==> src/rtl/packed_pixel_unpacker.sv <==
// packed_pixel_unpacker
// Expands 16-pixel packed SDRAM words, LSB first, into one VGA pixel per
// request. A one-word prefetch register keeps requests running at full rate.
// Pixels that arrive while no bits are buffered come out as black, and they
// raise a sticky underrun flag.
module packed_pixel_unpacker #(
    parameter int H_ACTIVE  = 640,
    parameter int V_ACTIVE  = 480,
    parameter int WORD_BITS = 16
) (
    input  logic                 iCLK,
    input  logic                 iRST_N,
    input  logic                 iPIX_REQ,
    input  logic                 iFRAME_START,
    input  logic                 iRD_EMPTY,
    output logic                 oRD,
    input  logic [WORD_BITS-1:0] iRD_DATA,
    output logic                 oPIX_VALID,
    output logic [9:0]           oPIX_DATA,
    output logic [9:0]           oX,
    output logic [8:0]           oY,
    output logic                 oFRAME_DONE,
    output logic                 oUNDERRUN
);

    localparam int CW = $clog2(WORD_BITS + 1);

    logic [WORD_BITS-1:0] r_cur;
    logic [CW-1:0]        r_cnt;
    logic [WORD_BITS-1:0] r_nxt;
    logic                 r_nxt_vld;
    logic                 r_pend;
    logic [9:0]           r_x;
    logic [8:0]           r_y;
    logic                 r_pix_valid;
    logic [9:0]           r_pix_data;
    logic [9:0]           r_ox;
    logic [8:0]           r_oy;
    logic                 r_frame_done;
    logic                 r_underrun;

    logic w_req;
    logic w_have;
    logic w_consume;
    logic w_exhaust;
    logic w_load;
    logic w_capture;
    logic w_rd;
    logic w_x_last;
    logic w_y_last;

    // A resync pulse swallows any request in the same cycle.
    assign w_req     = iPIX_REQ && !iFRAME_START;
    assign w_have    = (r_cnt != '0);
    assign w_consume = w_req && w_have;
    // cur is empty at the end of this cycle, either already or after this pixel.
    assign w_exhaust = !w_have || ((r_cnt == CW'(1)) && w_consume);
    assign w_load    = w_exhaust && r_nxt_vld && !iFRAME_START;
    // Data for a read issued before a resync belongs to the old frame.
    assign w_capture = r_pend && !iFRAME_START;
    // Only one read may be in flight, and only when nxt has room by cycle end.
    // The read is also gated while reset is held.
    assign w_rd      = iRST_N && !r_pend && !iRD_EMPTY && !iFRAME_START
                       && (!r_nxt_vld || w_load);
    assign w_x_last  = (r_x == 10'(H_ACTIVE - 1));
    assign w_y_last  = (r_y == 9'(V_ACTIVE - 1));

    // Shift register, prefetch word and read-outstanding tracking.
    always_ff @(posedge iCLK or negedge iRST_N) begin
        if (!iRST_N) begin
            r_cur     <= '0;
            r_cnt     <= '0;
            r_nxt     <= '0;
            r_nxt_vld <= 1'b0;
            r_pend    <= 1'b0;
        end else if (iFRAME_START) begin
            r_cur     <= '0;
            r_cnt     <= '0;
            r_nxt_vld <= 1'b0;
            r_pend    <= 1'b0;
        end else begin
            if (w_load) begin
                r_cur <= r_nxt;
                r_cnt <= CW'(WORD_BITS);
            end else if (w_consume) begin
                r_cur <= r_cur >> 1;
                r_cnt <= r_cnt - CW'(1);
            end
            if (w_capture) begin
                r_nxt     <= iRD_DATA;
                r_nxt_vld <= 1'b1;
            end else if (w_load) begin
                r_nxt_vld <= 1'b0;
            end
            if (w_rd) begin
                r_pend <= 1'b1;
            end else if (w_capture) begin
                r_pend <= 1'b0;
            end
        end
    end

    // Raster position of the next pixel to be emitted.
    always_ff @(posedge iCLK or negedge iRST_N) begin
        if (!iRST_N) begin
            r_x <= '0;
            r_y <= '0;
        end else if (iFRAME_START) begin
            r_x <= '0;
            r_y <= '0;
        end else if (w_req) begin
            if (w_x_last) begin
                r_x <= '0;
                r_y <= w_y_last ? 9'd0 : r_y + 9'd1;
            end else begin
                r_x <= r_x + 10'd1;
            end
        end
    end

    // Registered pixel outputs, one cycle after the request.
    always_ff @(posedge iCLK or negedge iRST_N) begin
        if (!iRST_N) begin
            r_pix_valid  <= 1'b0;
            r_pix_data   <= '0;
            r_ox         <= '0;
            r_oy         <= '0;
            r_frame_done <= 1'b0;
            r_underrun   <= 1'b0;
        end else begin
            r_pix_valid  <= w_req;
            r_frame_done <= w_req && w_x_last && w_y_last;
            if (w_req) begin
                r_pix_data <= (w_have && r_cur[0]) ? 10'h3FF : 10'h000;
                r_ox       <= r_x;
                r_oy       <= r_y;
                if (!w_have) begin
                    r_underrun <= 1'b1;
                end
            end
        end
    end

    assign oRD         = w_rd;
    assign oPIX_VALID  = r_pix_valid;
    assign oPIX_DATA   = r_pix_data;
    assign oX          = r_ox;
    assign oY          = r_oy;
    assign oFRAME_DONE = r_frame_done;
    assign oUNDERRUN   = r_underrun;

endmodule

==> config.mk <==
export PLATFORM = ihp-sg13g2
export DESIGN_NAME = packed_pixel_unpacker
export DESIGN_NICKNAME = d
export VERILOG_FILES = /design/src/rtl/packed_pixel_unpacker.sv
export SDC_FILE = /design/constraint.sdc
export NUM_CORES = 1
export LEC_CHECK = 0
export BUFFER_PORTS_ARGS = -buffer_cell sg13g2_buf_2
export CAP_MARGIN = 20
export CORE_ASPECT_RATIO = 1.4
export CORE_MARGIN = 24
export CORE_UTILIZATION = 62
export CTS_CLUSTER_SIZE = 8
export DETAILED_ROUTE_END_ITERATION = 12
export PLACE_DENSITY = 0.88
export SYNTH_ARGS = -nofsm -noshare
export SYNTH_HDL_FRONTEND = slang
export SYNTH_SLANG_ARGS = --single-unit
export TNS_END_PERCENT = 100
==> constraint.sdc <==
create_clock -name iCLK -period 1.6 [get_ports iCLK]
set_input_delay 0.16 -clock iCLK [delete_from_list [all_inputs] [get_ports iCLK]]
set_output_delay 0.16 -clock iCLK [all_outputs]
set_load 0.005 [all_outputs]
# Word level (Yosys, flattened, before mapping)
# Cells that the tools add are included.
[word_totals]
wordCells = 70
out_inout_bits = 33
in_bits = 21
ff_bits = 90
[op_classes]
n_eq_ne = 3
mux = 20
reduce_logical = 29
add_sub_neg = 3
bitwise_logic = 2
[ops]
columns = ["operator", "n"]
rows = [
  ["16-bit 2-to-1 mux", 3],
  ["10-bit 2-to-1 mux", 4],
  ["9-bit 2-to-1 mux", 4],
  ["5-bit 2-to-1 mux", 3],
  ["1-bit logical AND", 13],
  ["10-bit by 1-bit adder with 10-bit output, second input constant", 1],
  ["10-bit == test, second input constant", 1],
  ["9-bit by 1-bit adder with 9-bit output, second input constant", 1],
  ["9-bit == test, second input constant", 1],
  ["3-bit nonzero test", 3],
  ["1-bit 2-to-1 mux", 6],
  ["2-bit AND reduction", 3],
  ["5-bit by 1-bit == test with 1-bit output, second input constant", 1],
  ["1-bit logical NOT", 5],
  ["5-bit nonzero test", 1],
  ["5-bit by 1-bit subtractor with 5-bit output, second input constant", 1],
  ["2-bit nonzero test", 2],
  ["1-bit logical OR", 2],
  ["1-bit inverter", 2],
]

# Depth between registers and ports, before layout
# Gate-level depths: netlist of the first run.
[logic_depth]
ltp_word = 11
ltp_mapped = 8
mapped_depth_nobuf = 4

# Worst setup path before layout of the first run
# OpenSTA, ideal clock, no wires.
[synth_path]
path_type = "flip-flop to output port"
from = "register r_cnt[2]"
to = "output oRD"
setup_slack_ns = 0.534
required_ns = 1.440
stages_incl_launch_ff = 7
arrival_ns = 0.906
path_cell_list = "dfrbpq_1 -> or4_1 -> buf_2 -> buf_2 -> a21oi_1 -> nor2b_1 -> nor4_1"
[synth_via]
elab_chain_len = 8
elab_cells_between_ends = 10
[synth_lines]
columns = ["item", "line_no", "rtl"]
rows = [
  ["start, declared", "29", "logic [CW-1:0] r_cnt;"],
  ["start signal, assigned", "84", "r_cnt <= CW'(WORD_BITS);"],
  ["start signal, assigned", "87", "r_cnt <= r_cnt - CW'(1);"],
  ["5-bit nonzero test", "54", "assign w_have = (r_cnt != '0);"],
  ["1-bit logical AND", "55", "assign w_consume = w_req && w_have;"],
  ["1-bit logical AND", "57", "assign w_exhaust = !w_have || ((r_cnt == CW'(1)) && w_consume);"],
  ["1-bit logical OR *", "57", ""],
  ["1-bit logical AND * (2 in a row)", "58", "assign w_load = w_exhaust && r_nxt_vld && !iFRAME_START;"],
  ["1-bit logical OR *", "64", "&& (!r_nxt_vld || w_load);"],
  ["1-bit logical AND *", "64", ""],
  ["end, declared", "16", "output logic oRD,"],
]
# Mark *: on every way between the ends. The rest lies on a longest branch, timed or not.

# Worst setup path after layout of the first run
# Ends and elaborated chain as after synthesis.

==> flow_summary.ini, run 1 <==
[status]
outcome = finished, violations left
failed_checks = fanout limit

[grt]
use_metal2_pct = 20.3
grt.total_usage_pct = 7.34
top_usage_layer = Metal2
grt_overflow_total = 0
grtUsagemetal3_pct = 10.3
grt_pass1_wl_mm = 20.1
grt_max_degree = 17
antenna_found_initial = 0
grtUsagemetal4_pct = 0
grt_pass1_vias = 3075

[setup_path]
critical_path.max_stage_delay_ps = 240
worstPathCellList = or4_1 -> buf_2 -> a21oi_1 -> nor2b_1 -> nor4_1 -> buf_2
path_buf_inv = 2
crit_type = register to primary output
cp-end-kind = primary output
crit_slowest_cell = or4_1
rr_startpoint = r_cnt[2]$_DFFE_PN0P_
cp_max_fo = 8
startpoint_type = register
cp_top_family = simple AND/OR/NAND/NOR gates
r2r_slack_ps = 330
worst_ep_required_time_ps = 1440
cp.arrival_ps = 1320
critPathMostFrequentCell = buf_2
r2r_cells = 6
r2r-end = r_cur[5]$_DFFE_PN0P_

[drt]
vias_per_cell = 6.32
initialDrtViolationCount = 266
avgRoutedWirePerCell_um = 25.6
first_pass_iters = 4
ant_nets = 0
drc_errors = 0
wirelength_mm = 12.8
num_vias = 3164

[pwr]
fin_total_pwr_mw = 4.62
max-vdd-ir-drop_v = 0.00481
p_per_area_nw_per_um2 = 558
p_int_mw = 3.87
p_leak_nw = 220
power.switching_mw = 0.746
clkPwrFrac_pct = 28.4
seqPwrFrac_pct = 64.7
combinationalPowerShare_pct = 6.9
switching_share_pct = 16.1

[layout]
diodes = 0
post_route_cells_drive_above_1_share_pct = 15.4
syn_to_final_growth_pct = 17.8
layoutNonFillerInstCount = 501
final_common_cell = dfrbpq_1
final_cell_area_um2 = 8290
mostFrequentLayoutCells = 79 x dfrbpq_1, 54 x buf_2, 48 x buf_1
final_nets = 509
seq_area_um2 = 3970
final_util_pct = 76.3
multi_input_comb_area_um2 = 2610
fillCellCount = 435

[sta]
worst_pin_slew_ps = 322
drv_fanout = 1
whs_ps = 28.8
skew_ps = 4.67
drv_slew = 0
setup_viol = 0
min_period_over_period_pct = 92.2
max_freq_ghz = 0.678
fin_crit_ps = 1480
slew_headroom_pct = 87.2
hold_violations = 0

[die]
core_um2 = 10900
start_util_pct = 64.8
io_pins = 54
n_tap_cell = 0
rows = 32
die_x_um = 138
die-area_um2 = 24000
die_height_um = 174

[placed_design]
dpl-instance-area_um2 = 7550
gp_congestion = 0.543
port_buffers = 53
dp_cells = 452
dp_hpwl_mm = 9.58

[synth]
synth_top_flop_cell = dfrbpq_1
synth_seq_cells = 81
ys_types = 31
syn_inst = 387
postSynthAreaPerCell_um2 = 18.2
syn-num-nets = 408
yosysSeqAreaShare_pct = 56.4
synth_area_um2 = 7030
yosys_warnings = 1

[clock_network]
insertion_delay_ps = 330
cts_tree = built
cts_made_buffers = 17
cts_max_path_buffers = 2
clk_pin_slew_worst_paths_ps = 30
ctsRootBufferMaster = buf_4
clkSinkCount = 81
h-tree-depth = 4

[hold_path]
holdPathEnd = r_nxt[5]$_DFFE_PN0P_
hold_depth = 2
hp-start = iRD_DATA[5]
min-delay-path-class = input pin to register

[flow_run]
max_cap_viol_count = 0
## power groups by stage
stage	Sequential, mW	Clock (mW)	Combinational (mW)
final	2.99	1.31	0.318
after global routing	3.00	1.42	0.351
after CTS	2.99	1.34	0.294
after detailed placement	3.02	0	0.286
after global placement	3.01	0	0.272
after floorplan	3.00	0	0.190
## registers in the layout (all words and copies together) (netlist names), 5 cells and up
register,cells
r_cur,16
r_nxt,16
oX,10
r_x,10
oY,9
r_y,9
r_cnt,5
## through the flow
stage                     setup TNS, ps  worst slack (ps)
final                                 0               124
after global routing              -4.82             -4.82
after floorplan                       0               534
after global placement                0               399
after detailed placement              0               349
after CTS                             0              16.2
## area by class of cell
cell class                 instances  share of cell area, %
timing repair buffer             117                   13.1
multi-input combinational        244                   31.5
clock inverter                    15                  0.985
sequential                        81                   47.9
clock buffer                      17                   4.73
inverter                          27                   1.77
## synthesized netlist by cell type, drive strengths merged, types with 3 or more instances
master   n  area (µm²)
nand2b   5        45.4
and2     5        45.4
and4     5        72.6
dfrbpq  81        3970
nand4    8        87.1
o21ai   36         327
mux2    29         526
a21o     3        38.1
nor2b   19         172
a22oi   15         163
a21oi   11        99.8
or2      3        27.2
nand3   25         227
nor3     7        63.5
buf     35         308
xor2     5        72.6
nand2   32         232
nor2    15         112
nor4     8         120
xnor2    4        58.1
inv     27         147
## worst max-delay path by stage
| stage | startpoint | to | slack, ps | cells past startpoint |
|---|---|---|---|---|
| 3_3_place_gp | r_cnt[2]$_DFFE_PN0P_ | r_cur[11]$_DFFE_PN0P_ | 400 | 6 |
| 2_1_floorplan | r_cnt[2]$_DFFE_PN0P_ | oRD | 530 | 6 |
| 4_1_cts | r_cnt[2]$_DFFE_PN0P_ | oRD | 20 | 6 |
| 5_1_grt | r_cnt[2]$_DFFE_PN0P_ | oRD | -5 | 6 |
| 3_5_place_dp | iPIX_REQ | r_cur[10]$_DFFE_PN0P_ | 350 | 7 |
| 6_report | r_cnt[2]$_DFFE_PN0P_ | oRD | 120 | 6 |
## cells by family after synthesis
logic type                Yosys count  share of synthesized area (%)
and+or+nand+nor                   139                           18.4
DFF                                81                           56.4
AOI/OAI and AO/OA                  67                           9.33
buffers and inverters              62                           6.47
muxes                              29                           7.48
xor gates and xnor gates            9                           1.86
## per-layer routing
metal	up-vias	routed length (µm)
Metal4	0	466
Metal2	1461	7200
Metal1	1616	-
Metal5	-	0
Metal3	87	5150
## timing repair
| item | in CTS | in global routing |
|---|---|---|
| endpoints found under the setup margin | 0 | 1 |
| hold endpoints to repair | 2 | 13 |
| setup buffers | 0 | 2 |
| resized for setup | 0 | 3 |
| hold buffers | 2 | 13 |
## worst reg2reg max path, stage by stage, from the launching register on
cell and delay (ps):
dfrbpq_2 220, or4_1 240, buf_1 80, o21ai_1 90, and3_1 220, buf_1 190
a22oi_1 110
Power figures use the tool's default switching activity.
==> run 2, diff against run 1 <==
ABC_AREA = 1   (was default)
CORE_UTILIZATION = 61   (was 62)
PLACE_DENSITY = 0.87   (was 0.88)
==> run 2 against run 1 <==
Against the previous run:
- worst setup slack better by 98 ps
- the flow still finishes with violations (fanout limit)
- cell count shrank 0.40%
- critical path depth up 3
- clock-buffer cell count is the same
==> flow_summary.ini, run 2 <==
[status]
outcome = finished, violations left
failed_checks = fanout limit

[drt]
ant_nets = 0
num_vias = 2899
wirelength_mm = 11.4
first_pass_iters = 4
drc_errors = 0
initialDrtViolationCount = 222
vias_per_cell = 5.81
avgRoutedWirePerCell_um = 22.9

[setup_path]
r2r_slack_ps = 220
worst_ep_required_time_ps = 1800
startpoint_type = register
critPathMostFrequentCell = nand2_1
r2r-end = r_y[6]$_DFFE_PN0P_
r2r_cells = 9
worstPathCellList = nand3_1 -> nor3_2 -> nand4_1 -> nand2_1 -> nand2_2 -> inv_2 -> buf_1 -> nand2_1 -> o21ai_1
crit_start = r_x[0]$_DFFE_PN0P_
crit_slowest_cell = dfrbpq_1
cp_max_fo = 8
cp.arrival_ps = 1580
critPathCapture = r_y[6]$_DFFE_PN0P_
crit_type = register to register
rr_startpoint = r_x[0]$_DFFE_PN0P_
cp-end-kind = register
critical_path.max_stage_delay_ps = 220

[pwr]
combinationalPowerShare_pct = 13.4
max-vdd-ir-drop_v = 0.00378
power.switching_mw = 1.08
seqPwrFrac_pct = 62.6
p_per_area_nw_per_um2 = 693
clkPwrFrac_pct = 24.0
p_leak_nw = 229
switching_share_pct = 19.8
p_int_mw = 4.37

[clock_network]
cts_max_path_buffers = 2
cts_tree = built
postCtsSetupBuffers = 0
ctsRootBufferMaster = buf_4
insertion_delay_ps = 330
h-tree-depth = 4
clk_pin_slew_worst_paths_ps = 30
cts_made_buffers = 17
clkSinkCount = 81

[sta]
drv_fanout = 1
min_period_over_period_pct = 86.1
setup_viol = 0
hold_violations = 0
skew_ps = 5.65
rsz0062_at_grt = no
worst_pin_slew_ps = 227
fin_crit_ps = 1380
max_freq_ghz = 0.726
drv_slew = 0
slew_headroom_pct = 90.9
setup_tns_ps = 0

[flow_run]
max_cap_viol_count = 0

[die]
io_pins = 54
rows = 32
die_height_um = 172
die-area_um2 = 23400
start_util_pct = 62.7
core_um2 = 10600
die_x_um = 136
n_tap_cell = 0

[layout]
syn_to_final_growth_pct = 17.9
layoutNonFillerInstCount = 499
mostFrequentLayoutCells = 81 x dfrbpq_1, 65 x inv_1, 60 x nand2_1
diodes = 0
final_nets = 507
fillCellCount = 448
top_regs = r_cur: 16 flops, r_nxt: 16 flops
final_common_cell = dfrbpq_1
post_route_cells_drive_above_1_share_pct = 16.8

[synth]
synthTopCellsByArea = dfrbpq_1 60%, nand2_1 6.5%, inv_1 4.1%
postSynthAreaPerCell_um2 = 17.0
synth_seq_cells = 81
synthDominantCellAreaShare_pct = 59.6
ys_types = 27
synth_commonest_cells = 81 x dfrbpq_1, 60 x nand2_1, 50 x inv_1, 35 x nor2_1, 29 x o21ai_1
yosysSeqAreaShare_pct = 59.6
syn_inst = 391
yosysTopAreaCell = dfrbpq_1
synth_top_flop_cell = dfrbpq_1
yosys_warnings = 1
synth.most_common_cell = dfrbpq_1
synth_area_um2 = 6660
syn-num-nets = 412

[placed_design]
port_buffers = 53
dp_hpwl_mm = 8.71
gp_congestion = 0.483
dp_cells = 454

[grt]
grt_overflow_total = 0
antenna_found_initial = 0
grt_pass1_wl_mm = 18.0
grt_pass1_vias = 2823
grt_max_degree = 17
grt.total_usage_pct = 6.95

[hold_path]
hp-start = iRD_DATA[15]
min-delay-path-class = input pin to register
==> run 2: critical path, delay by kind of cell (launching register included) <==
kind | cells | cell delay, ps
AND/OR/NAND/NOR | 6 | 740
AO/OA/AOI/OAI | 1 | 50
buffers and inverters | 2 | 250
flip-flops | 1 | 220
==> run 2: worst min path at each step <==
stage	depth (start not counted)	slack, ps	to
final	2	20	r_nxt[15]$_DFFE_PN0P_
after global routing	2	2	r_nxt[3]$_DFFE_PN0P_
after CTS	2	0.1	r_nxt[1]$_DFFE_PN0P_
after detailed placement	2	270	oUNDERRUN$_DFFE_PN0P_
after global placement	2	270	oUNDERRUN$_DFFE_PN0P_
after floorplan	1	220	r_pend$_DFFE_PN0P_
==> run 2: through the flow <==
| step | worst slack (ps) | utilization [%] | hold WS [ps] | total power [mW] | area [µm²] |
|---|---|---|---|---|---|
| final | 222 | 73.9 | 23.5 | 5.44 | 7850 |
| after global routing | 60.1 | 73.9 | 1.50 | 5.68 | 7850 |
| after CTS | 203 | 72.7 | 0.104 | 5.47 | 7720 |
| after detailed placement | 264 | 67.4 | 272 | 4.15 | 7170 |
| after global placement | 314 | 67.4 | 271 | 4.09 | 7170 |
| after floorplan | 553 | - | 219 | 3.86 | 6660 |
==> run 2: what timing repair did <==
action                                 4_1_cts  5_1_grt
hold buffers                                 5        8
endpoints found under the hold margin        5        8
resized for setup                            0        0
==> run 2: power groups by stage <==
| stage | logic, mW | registers [mW] | clock network, mW |
|---|---|---|---|
| final | 0.731 | 3.40 | 1.31 |
| after global routing | 0.826 | 3.44 | 1.41 |
| after CTS | 0.724 | 3.41 | 1.33 |
| after detailed placement | 0.711 | 3.43 | 0 |
| after global placement | 0.679 | 3.41 | 0 |
| after floorplan | 0.469 | 3.39 | 0 |
==> run 2: logic make-up (layout without fill, tap and decap cells) <==
logic type / Yosys count / in the layout / share of synthesized area (%)
muxes: 15 / 15 / 4.09
and+or+nand+nor: 137 / 137 / 16.5
buffers and inverters: 76 / 184 / 7.71
DFF: 81 / 81 / 59.6
xor gates and xnor gates: 3 / 3 / 0.654
AOI/OAI and AO/OA: 79 / 79 / 11.4
==> run 2: per-layer routing <==
layer	global-route usage, %	wire (µm)	vias to the layer above
Metal1	-	-	1543
Metal4	0.0596	527	0
Metal3	9.42	4270	85
Metal5	0	0	-
Metal2	19.5	6620	1271
==> run 2: cell type report <==
cell class	instances	area, µm²	area share (%)
flip-flops and latches	81	3970	50.5
multi-input cells	234	2180	27.7
repair buffers	98	927	11.8
clock buffers	17	392	4.99
inverters	54	305	3.88
clock inverters	15	81.6	1.04
